[config.mk]
export PLATFORM = asap7
export DESIGN_NAME = imem_boot_loader_flat
export DESIGN_NICKNAME = d
export VERILOG_FILES = /design/src/rtl/imem_boot_loader_if.sv /design/src/rtl/imem_boot_loader.sv /design/src/flat_wrapper.sv
export SDC_FILE = /design/constraint.sdc
export NUM_CORES = 1
export LEC_CHECK = 0
export BUFFER_PORTS_ARGS = -buffer_cell BUFx4_ASAP7_75t_R
export CORE_MARGIN = 0.75
export CORE_UTILIZATION = 40
export CORNER = BC
export CTS_CLUSTER_DIAMETER = 5
export DETAILED_ROUTE_END_ITERATION = 12
export HOLD_SLACK_MARGIN = 12.0
export MAX_ROUTING_LAYER = M5
export PLACE_DENSITY_LB_ADDON = 0.08
export RECOVER_POWER = 100
export SYNTH_ARGS = -nofsm -noshare
export SYNTH_HDL_FRONTEND = slang
export SYNTH_SLANG_ARGS = --single-unit
[constraint.sdc]
# times in ps, capacitances in fF
create_clock -name CLK -period 530 [get_ports CLK]
set_input_delay 26.5 -clock CLK [delete_from_list [all_inputs] [get_ports CLK]]
set_output_delay 26.5 -clock CLK [all_outputs]
set_load 0.5 [all_outputs]
[src/rtl/imem_boot_loader_if.sv]
// Byte-stream handshake carrying the program image into the boot loader.
// A byte transfers on any clock edge where byte_valid and byte_ready are both high.
interface imem_boot_loader_if;
    logic [7:0] byte_data;
    logic       byte_valid;
    logic       byte_ready;

    modport master (output byte_data, output byte_valid, input byte_ready);
    modport slave  (input byte_data, input byte_valid, output byte_ready);
endinterface

[src/rtl/imem_boot_loader.sv]
// Boot loader: parses count/data/checksum byte stream, writes little-endian words
// into instruction memory, and releases the core from reset only after a verified load.
module imem_boot_loader #(
    parameter int ADDR_W = 10,
    parameter int CNT_W  = 16
) (
    input  logic                CLK,
    input  logic                RST,
    imem_boot_loader_if.slave   bs,
    output logic                imem_we,
    output logic [ADDR_W-1:0]   imem_addr,
    output logic [31:0]         imem_wdata,
    output logic                core_rst_n,
    output logic                load_done,
    output logic                load_err,
    output logic [CNT_W-1:0]    words_loaded
);
    localparam int unsigned MAX_WORDS = 32'd1 << ADDR_W;

    typedef enum logic [2:0] {CNT_LO, CNT_HI, DATA, CSUM, DONE, ERR} state_t;

    state_t             state_reg, state_next;
    logic [CNT_W-1:0]   count_reg, count_next;
    logic [1:0]         byte_idx_reg, byte_idx_next;
    logic [CNT_W-1:0]   word_idx_reg, word_idx_next;
    logic [7:0]         sum_reg, sum_next;
    logic [7:0]         lane_reg [0:2];
    logic [7:0]         lane_next [0:2];
    logic               imem_we_reg, imem_we_next;
    logic [ADDR_W-1:0]  imem_addr_reg, imem_addr_next;
    logic [31:0]        imem_wdata_reg, imem_wdata_next;
    logic               core_rst_n_reg, core_rst_n_next;
    logic               load_done_reg, load_done_next;
    logic               load_err_reg, load_err_next;
    logic [CNT_W-1:0]   words_reg, words_next;
    logic               accept;
    logic [CNT_W-1:0]   n_full;

    assign bs.byte_ready = RST && (state_reg == CNT_LO || state_reg == CNT_HI ||
                                   state_reg == DATA   || state_reg == CSUM);
    assign accept = bs.byte_valid && bs.byte_ready;
    assign n_full = CNT_W'({bs.byte_data, count_reg[7:0]});

    // Lower three bytes of a word are latched in place; the 4th byte goes straight to the write.
    for (genvar gi = 0; gi < 3; gi++) begin : g_lane
        assign lane_next[gi] = (accept && state_reg == DATA && byte_idx_reg == 2'(gi))
                               ? bs.byte_data : lane_reg[gi];
    end

    always_ff @(posedge CLK) begin
        if (!RST) begin
            state_reg      <= CNT_LO;
            count_reg      <= '0;
            byte_idx_reg   <= '0;
            word_idx_reg   <= '0;
            sum_reg        <= '0;
            imem_we_reg    <= 1'b0;
            imem_addr_reg  <= '0;
            imem_wdata_reg <= '0;
            core_rst_n_reg <= 1'b0;
            load_done_reg  <= 1'b0;
            load_err_reg   <= 1'b0;
            words_reg      <= '0;
        end else begin
            state_reg      <= state_next;
            count_reg      <= count_next;
            byte_idx_reg   <= byte_idx_next;
            word_idx_reg   <= word_idx_next;
            sum_reg        <= sum_next;
            imem_we_reg    <= imem_we_next;
            imem_addr_reg  <= imem_addr_next;
            imem_wdata_reg <= imem_wdata_next;
            core_rst_n_reg <= core_rst_n_next;
            load_done_reg  <= load_done_next;
            load_err_reg   <= load_err_next;
            words_reg      <= words_next;
        end
    end

    // Partially assembled word bytes need no reset; they are always overwritten before use.
    always_ff @(posedge CLK) begin
        for (int i = 0; i < 3; i++) begin
            lane_reg[i] <= lane_next[i];
        end
    end

    always_comb begin
        state_next      = state_reg;
        count_next      = count_reg;
        byte_idx_next   = byte_idx_reg;
        word_idx_next   = word_idx_reg;
        sum_next        = sum_reg;
        imem_we_next    = 1'b0;
        imem_addr_next  = imem_addr_reg;
        imem_wdata_next = imem_wdata_reg;
        core_rst_n_next = core_rst_n_reg;
        load_done_next  = load_done_reg;
        load_err_next   = load_err_reg;
        words_next      = words_reg;
        if (accept) begin
            case (state_reg)
                CNT_LO: begin
                    count_next = CNT_W'(bs.byte_data);
                    sum_next   = sum_reg + bs.byte_data;
                    state_next = CNT_HI;
                end
                CNT_HI: begin
                    count_next    = n_full;
                    sum_next      = sum_reg + bs.byte_data;
                    byte_idx_next = '0;
                    word_idx_next = '0;
                    if (32'(n_full) > MAX_WORDS) begin
                        state_next    = ERR;
                        load_err_next = 1'b1;
                    end else if (n_full == '0) begin
                        state_next = CSUM;
                    end else begin
                        state_next = DATA;
                    end
                end
                DATA: begin
                    sum_next      = sum_reg + bs.byte_data;
                    byte_idx_next = byte_idx_reg + 2'd1;
                    if (byte_idx_reg == 2'd3) begin
                        imem_we_next    = 1'b1;
                        imem_addr_next  = word_idx_reg[ADDR_W-1:0];
                        imem_wdata_next = {bs.byte_data, lane_reg[2], lane_reg[1], lane_reg[0]};
                        words_next      = words_reg + 1'b1;
                        word_idx_next   = word_idx_reg + 1'b1;
                        if (word_idx_reg == count_reg - 1'b1) begin
                            state_next = CSUM;
                        end
                    end
                end
                CSUM: begin
                    if (bs.byte_data == sum_reg) begin
                        state_next      = DONE;
                        load_done_next  = 1'b1;
                        core_rst_n_next = 1'b1;
                    end else begin
                        state_next    = ERR;
                        load_err_next = 1'b1;
                    end
                end
                default: ;
            endcase
        end
    end

    assign imem_we      = imem_we_reg;
    assign imem_addr    = imem_addr_reg;
    assign imem_wdata   = imem_wdata_reg;
    assign core_rst_n   = core_rst_n_reg;
    assign load_done    = load_done_reg;
    assign load_err     = load_err_reg;
    assign words_loaded = words_reg;
endmodule

[src/flat_wrapper.sv]
// flat-port wrapper written by rule: the top's interface ports become plain ports
module imem_boot_loader_flat 
#(
    parameter int ADDR_W = 10,
    parameter int CNT_W  = 16
)
  (CLK, RST, imem_we, imem_addr, imem_wdata, core_rst_n, load_done, load_err, words_loaded, bs_byte_data, bs_byte_valid, bs_byte_ready);
  imem_boot_loader_if bs_i ();
  input  logic CLK;
  input  logic RST;
  output logic imem_we;
  output logic [ADDR_W-1:0] imem_addr;
  output logic [31:0] imem_wdata;
  output logic core_rst_n;
  output logic load_done;
  output logic load_err;
  output logic [CNT_W-1:0] words_loaded;
  input wire logic [$bits(bs_i.byte_data)-1:0] bs_byte_data;
  input wire logic [$bits(bs_i.byte_valid)-1:0] bs_byte_valid;
  output wire logic [$bits(bs_i.byte_ready)-1:0] bs_byte_ready;
  assign bs_i.byte_data = bs_byte_data;
  assign bs_i.byte_valid = bs_byte_valid;
  assign bs_byte_ready = bs_i.byte_ready;
  imem_boot_loader #(.ADDR_W(ADDR_W), .CNT_W(CNT_W)) u_core (.CLK(CLK), .RST(RST), .bs(bs_i), .imem_we(imem_we), .imem_addr(imem_addr), .imem_wdata(imem_wdata), .core_rst_n(core_rst_n), .load_done(load_done), .load_err(load_err), .words_loaded(words_loaded));
endmodule
After elaboration in Yosys (flattened, before gate mapping)
Memories as Yosys holds them, arrays and structs flattened.
Index checks and enable logic that the tools add are counted.
Widths: inputs -> output; s select.
{"block": "op_classes", "bitwise_logic": 1, "shifts": 0, "addsub": 5, "reduce_logical": 27, "n_mux": 17, "n_lt_le_gt_ge": 1, "eq_ne": 12, "n_mul": 0, "div": 0}
{"operator": "$pmux 16 s2", "n": 2}
{"operator": "$add 16x1->16 const B", "n": 2}
{"operator": "$mux 8", "n": 3}
{"operator": "$eq 16x16->1", "n": 1}
{"operator": "$gt 16x11->1 const B", "n": 1}
{"operator": "$logic_not 16->1", "n": 1}
{"operator": "$mux 16", "n": 1}
{"operator": "$sub 16x1->16 const B", "n": 1}
{"operator": "$reduce_and 3->1", "n": 5}
{"operator": "$pmux 3 s4", "n": 1}
{"operator": "$mux 3", "n": 3}
{"operator": "$add 8x8->8", "n": 1}
{"operator": "$eq 8x8->1", "n": 1}
{"operator": "$ne 2x2->1 const B", "n": 4}
{"operator": "$reduce_and 4->1", "n": 2}
{"operator": "$eq 3x2->1 const B", "n": 2}
{"operator": "$logic_and 1x1->1", "n": 6}
{"operator": "$reduce_and 2->1", "n": 3}
{"operator": "$reduce_bool 2->1", "n": 3}
{"operator": "$mux 1", "n": 5}
{"operator": "$eq 2x2->1 const B", "n": 2}
{"operator": "$pmux 2 s2", "n": 1}
{"operator": "$reduce_bool 4->1", "n": 1}
{"operator": "$eq 3x1->1 const B", "n": 1}
{"operator": "other kinds (8)", "n": 10}
{"block": "word_totals", "latchBits": 0, "ram_bits": 24, "out_inout_bits": 63, "mem_count": 1, "regBits": 106, "mem_bits_ro": 0, "word_cells": 76}
{"name": "u_core.lane_reg", "words": 3, "word_bits": 8, "rd": 3, "rd_clocked_by_memory_dff": 0, "wr": 3, "line_no": "imem_boot_loader.sv:27", "source": "logic [7:0] lane_reg [0:2];"}

Logic depth before layout (Yosys ltp)
Gate-level depths: netlist of the first run.
{"block": "logic_depth", "ltp_word": 9, "mapped_depth": 13, "depth_no_buf": 12}

Worst setup path after synthesis of the first run
Ideal clock, no wire load.
{"block": "synth_path", "path_type": "reg2reg", "start": "register u_core.state_reg[2]", "end": "register u_core.words_reg[14] (netlist: u_core.words_loaded[14])", "stages_incl_launch_ff": 8, "path_buffers": 0, "arrival_time_ps": 268.1, "required_ps": 514.8, "slack_ps": 246.7, "period_less_slack_ps": 283.3, "path_cell_list": "DFFHQNx1 NAND3x2 OR5x1 OR5x1 OR5x1 OR5x1 NAND2x1 AND3x2"}
{"block": "synth_between", "elab_chain_len": 7}
{"item": "start: declaration", "line_no": "imem_boot_loader.sv:22", "source": "state_t state_reg, state_next;"}
{"item": "start signal: assignment", "line_no": "imem_boot_loader.sv:65", "source": "state_reg <= state_next;"}
{"item": "$eq 3x1->1 or $logic_not 3->1 (tied branches)", "line_no": "imem_boot_loader.sv:39", "source": "assign bs.byte_ready = RST && (state_reg == CNT_LO || state_reg == CNT_HI ||"}
{"item": "$logic_or 1x1->1 (2 in series)", "line_no": "imem_boot_loader.sv:39"}
{"item": "$logic_or 1x1->1", "line_no": "imem_boot_loader.sv:40", "source": "state_reg == DATA || state_reg == CSUM);"}
{"item": "$logic_and 1x1->1", "line_no": "imem_boot_loader.sv:39"}
{"item": "$logic_and 1x1->1", "line_no": "imem_boot_loader.sv:41", "source": "assign accept = bs.byte_valid && bs.byte_ready;"}
{"item": "$reduce_and 3->1 (no source line) *"}
{"item": "end signal: assignment", "line_no": "imem_boot_loader.sv:76", "source": "words_reg <= words_next;"}
{"item": "end: declaration", "line_no": "imem_boot_loader.sv:35", "source": "logic [CNT_W-1:0] words_reg, words_next;"}
Every way passes the cells marked *; elsewhere a longest branch is shown, timed or not.
A chain may end at the register's enable or synchronous reset.

Worst setup path after layout of the first run
{"block": "layout_path", "start": "register u_core.state_reg[2]", "end": "register u_core.words_reg[15] (netlist: u_core.words_loaded[15])"}
The elaborated chain is that of the path after synthesis.

==> flow_summary.ini, run 1 <==
[sta]
rsz0062_at_grt = no
final.setup_skew_ps = 3.69
min_period_over_period_pct = 63.4
fmax_ghz = 2.98
period_needed_ps = 336
drv_slew = 0
tns_ps = 0
tightest_slew_ps = 183
finalHoldViolations = 0
relSlewSlack_pct = 42.8
setup_viol = 0

[floorplan]
core_um2 = 224
dieWidth_um = 16.6
ioPinCount = 74
rows = 55
die_area_um2 = 275
dieHeight_um = 16.6
floorplan.initialDensity_pct = 40.7

[setup_path]
r2r_end = u_core.words_loaded[15]
crit_path_max_incr_delay_ps = 80
crit_buf_inv = 0
cp.depth = 7
r2r_start = u_core.state_reg[2]
crit_arrival_ps = 387
cp_slowest_cell = OR4x1
path_cells = NAND3x1, OR4x1, OR5x1, OR4x1, OR5x1, XNOR2x1, NOR2x1
reg2reg_depth = 7
rrSetupSlack_ps = 194
critPathLaunchType = flip-flop
cp_max_fo = 20
worst-setup-path-type = flip-flop to flip-flop
cp_top_family = simple AND/OR/NAND/NOR gates
required_ps = 581
end_kind = flip-flop

[global_routing]
grt_pass1_vias = 5552
grt_pass1_wl_um = 2830
grt_overflow = 0
grt_max_degree = 94
grt_use_total_pct = 10.4

[cts]
cts_setup_buffers = 0
clockBufferDepth = 2
cts_buffers = 17
root_buffer = BUFx4
cts_resized = 0
cts.clk_slew.worst_paths_ps = 12
cts-htree-levels = 4
cts_tree = built
clkLatencyLatePin_ps = 62
cts_hold_buf = 22
clock-sinks = 130

[yosys]
netlist_instances = 704
ys.flop_type = DFFHQNx1
synth_fp_nets = 718
ys.warnings.count = 2
synth_area_um2 = 91.0
ys_ff_latch = 130
synth_area_per_cell_um2 = 0.129
seq_area_frac_synth_pct = 41.7
ys_async_sr_fraction_pct = 0
synth.distinct_cells = 32

[route]
drt_wl_total_um = 1800
first_pass_iters = 4
viasPerCell = 6.76
ant_nets = 0
drc = 0
wl_per_cell_um = 2.00
drtIter0Drc = 164
vias = 6073

[power_and_ir_drop]
switching_power_uw = 227
p_leak_uw = 0.0713
power_frac_seq_pct = 41.7
finalPower_uw = 971
switching_share_pct = 23.4
max-vdd-ir-drop_mv = 2.40
power.density_nw_per_um2 = 9170
comb_power_share_pct = 11.5
intPower_uw = 744
p_clk_share_pct = 46.8

[outcome]
outcome = completed

[placed_design]
io_buffers = 73
dp_hpwl_um = 1180
gp_congestion = 0.585

[final_layout]
final_common_cell = DFFHQNx1
largest_reg_flops = 32
antenna_cells = 0
final_util_pct = 47.4
mostFrequentLayoutCells = 130 x DFFHQNx1, 118 x INVx1, 83 x NAND2x1
layout-drive-gt1-share_pct = 37.8
nets = 790
syn2layout_area_growth_pct = 16.4

[flow_run]
drv_cap = 0

[worst_hold_path]
whs_endpoint = u_core.words_loaded[10]
hp-class = primary input to flip-flop
hp-start = RST
worstHoldPathCells = 2
-- synthesized netlist by cell type (11+ instances only) --
| cell | count | share of area, % |
|---|---|---|
| NAND2x1 | 83 | 8.0 |
| INVx1 | 118 | 5.7 |
| OR5x1 | 12 | 1.5 |
| XNOR2x2 | 24 | 4.2 |
| AND2x2 | 27 | 2.6 |
| BUFx2 | 41 | 3.3 |
| AO21x1 | 27 | 2.6 |
| OR3x1 | 16 | 1.5 |
| AND3x1 | 37 | 3.6 |
| DFFHQNx1 | 130 | 42 |
| AO22x1 | 11 | 1.6 |
| OA21x2 | 26 | 2.9 |
| OA211x2 | 57 | 7.3 |
| XOR2x2 | 18 | 3.2 |
-- kinds of logic (layout without fill, tap and decap cells) --
kind of cell	Yosys count	after routing	share of synthesized area (%)
AND/OR/NAND/NOR	217	217	22.2
buffers and inverters	162	247	9.25
AO/OA/AOI/OAI	144	144	17.9
flip-flops	130	130	41.7
XOR/XNOR	43	43	7.59
adder cells (fa/ha/maj)	8	8	1.39
-- final cells by class --
class | instances | area, um2
Fill cell | 1129 | 118
Multi-Input combinational cell | 412 | 44.5
Sequential cell | 130 | 37.9
Timing Repair Buffer | 97 | 9.20
Clock buffer | 24 | 5.25
Inverter | 118 | 5.16
Tap cell | 110 | 3.21
Clock inverter | 8 | 0.685
-- worst max path at each step --
stage / startpoint / endpoint / slack (ps)
after floorplan: u_core.state_reg[2] / u_core.words_loaded[14] / 247
final: u_core.state_reg[2] / u_core.words_loaded[15] / 194
after detailed placement: RST / u_core.words_loaded[15] / 179
after CTS: u_core.byte_idx_reg[1] / u_core.words_loaded[15] / 216
after global routing: u_core.state_reg[2] / u_core.words_loaded[15] / 185
after global placement: RST / u_core.words_loaded[15] / 186
-- metal layers --
| layer | global-route usage (%) | vias to the layer above | wire length, um |
|---|---|---|---|
| M1 | - | 2461 | - |
| M2 | 19.5 | 3329 | 821 |
| M3 | 15.0 | 233 | 842 |
| M4 | 2.13 | 50 | 92 |
| M5 | 2.34 | 0 | 40 |
| M6 | - | 0 | 0 |
| M7 | - | - | 0 |
-- through the flow --
| stage | hold slack [ps] | worst slack, ps | cell area [um2] | instances |
|---|---|---|---|---|
| 2_1_floorplan | 32.1 | 247 | 91.0 | 704 |
| 3_3_place_gp | 44.7 | 186 | 98.5 | 844 |
| 3_5_place_dp | 45.3 | 179 | 98.5 | 844 |
| 4_1_cts | 12.4 | 216 | 106 | 898 |
| 5_1_grt | 13.7 | 185 | 106 | 899 |
| 6_report | 12.7 | 194 | 106 | 899 |
-- power groups by stage --
stage | Combinational [uW] | Sequential, uW | Clock [uW]
6_report | 112 | 405 | 455
4_1_cts | 112 | 405 | 460
3_3_place_gp | 107 | 416 | 0
2_1_floorplan | 99.7 | 414 | 0
3_5_place_dp | 108 | 416 | 0
5_1_grt | 116 | 405 | 471
No activity file was read; power rests on OpenSTA's default activity.
==> run 2, diff against run 1 <==
Clock period 530 ps to 270 ps, I/O delays scaled along.
==> flow_summary.ini, run 2 (synthesized netlist as in run 1, its figures left out) <==
[outcome]
outcome = completed

[final_layout]
mostFrequentLayoutCells = 130 x DFFHQNx1, 118 x INVx1, 83 x NAND2x1
largest_reg_flops = 32
antenna_cells = 0
final_common_cell = DFFHQNx1
layoutNonFillerInstCount = 933
layout-drive-gt1-share_pct = 40.6
syn2layout_area_growth_pct = 19.9
nets = 824

[power_and_ir_drop]
switching_power_uw = 489
switching_share_pct = 26.7
power_frac_seq_pct = 43.2
max-vdd-ir-drop_mv = 4.51
p_clk_share_pct = 43.9
intPower_uw = 1340
p_leak_uw = 0.0746
comb_power_share_pct = 12.9
power.density_nw_per_um2 = 16800

[cts]
cts_buffers = 17
clkLatencyLatePin_ps = 62
cts_resized = 0
cts.clk_slew.worst_paths_ps = 13
cts_setup_buffers = 0
cts_tree = built
root_buffer = BUFx4
cts_hold_buf = 24
clock-sinks = 130
clockBufferDepth = 2
cts-htree-levels = 4

[sta]
fmax_ghz = 3.88
finalHoldViolations = 0
period_needed_ps = 257
rsz0062_at_grt = no
holdWs_ps = 14.0
drv_slew = 0
relSlewSlack_pct = 51.1
final.setup_skew_ps = 3.45
tightest_slew_ps = 156
tns_ps = 0
setup_viol = 0
min_period_over_period_pct = 95.3

[setup_path]
required_ps = 328
worst-setup-path-type = flip-flop to flip-flop
cp_slowest_cell = AND5x1
critPathLaunchType = flip-flop
cp_common_cell = OR5x1
end_kind = flip-flop
path_cells = AND4x1, AND5x1, NOR2x1, OR5x1, OR5x1, AO22x1, OA211x2
crit_arrival_ps = 315
crit_buf_inv = 0
crit_path_max_incr_delay_ps = 44
cp_top_family = simple AND/OR/NAND/NOR gates
cp_max_fo = 7

[global_routing]
grt_pass1_wl_um = 2890
grt_max_degree = 92
grt_use_total_pct = 10.6
grt_overflow = 0
grt_pass1_vias = 5741

[route]
ant_nets = 0
wl_m4_um = 111
viasPerCell = 6.66
wl_m3_um = 846
drt-m2-wl_um = 821
vias = 6212
drt_wl_total_um = 1820
first_pass_iters = 4
drc = 0
drtIter0Drc = 139
wl_per_cell_um = 1.95
top_layer = M5

[floorplan]
die_area_um2 = 275
ioPinCount = 74
rows = 55
dieHeight_um = 16.6
floorplan.initialDensity_pct = 40.7
core_um2 = 224
dieWidth_um = 16.6

[placed_design]
io_buffers = 73
gp_congestion = 0.601
dp_hpwl_um = 1220
dpl.cell_count = 876

[worst_hold_path]
hp-class = primary input to flip-flop

[flow_run]
drv_cap = 0
-- run 2: cell type report --
| class | instances | area (um2) |
|---|---|---|
| clock buffers | 18 | 3.81 |
| fillers | 1168 | 115 |
| well taps | 110 | 3.21 |
| repair buffers | 131 | 12.1 |
| inverters | 118 | 5.16 |
| flip-flops and latches | 130 | 37.9 |
| clock inverters | 14 | 2.26 |
| multi-input cells | 412 | 44.7 |
-- run 2: path summary, 6_finish.rpt --
kind,slack (ps),to,cells after the start,start
max reg2reg,13,u_core.state_reg[0],7,u_core.count_reg[3]
max,13,u_core.state_reg[0],7,u_core.count_reg[3]
min reg2reg,45,u_core.lane_reg[0][5],2,u_core.lane_reg[0][5]
min,14,u_core.lane_reg[0][17],4,bs_byte_data[1]
-- run 2: worst reg2reg max path: stages, from the launching register on --
cell and delay [ps]:
DFFHQNx1 41, AND4x1 41, AND5x1 45, NOR2x1 11, OR5x1 29, OR5x1 41
AO22x1 21, OA211x2 25
-- run 2: layer usage --
layer  track usage (%)  vias to the layer above
M2                20.0                     3354
M6                   -                        0
M4                2.19                       46
M7                   -                        -
M3                15.4                      285
M5                2.29                        0
M1                   -                     2527
-- run 2: power by group through the flow --
stage	registers, uW	clock network [uW]	logic (uW)
detailed placement	813	0	229
CTS	790	812	238
global route	790	838	247
finish	790	803	237
floorplan	812	0	196
global placement	813	0	227
-- run 2: through the flow --
| step | util, % | total power [uW] | setup slack, ps | instance area, um2 |
|---|---|---|---|---|
| final | 48.8 | 1830 | 12.6 | 109 |
| after global routing | 48.8 | 1880 | 5.01 | 109 |
| after CTS | 48.8 | 1840 | 11.0 | 109 |
| after detailed placement | 45.3 | 1040 | 9.34 | 101 |
| after global placement | 45.3 | 1040 | 15.5 | 101 |
| after floorplan | - | 1010 | 0.111 | 91.0 |
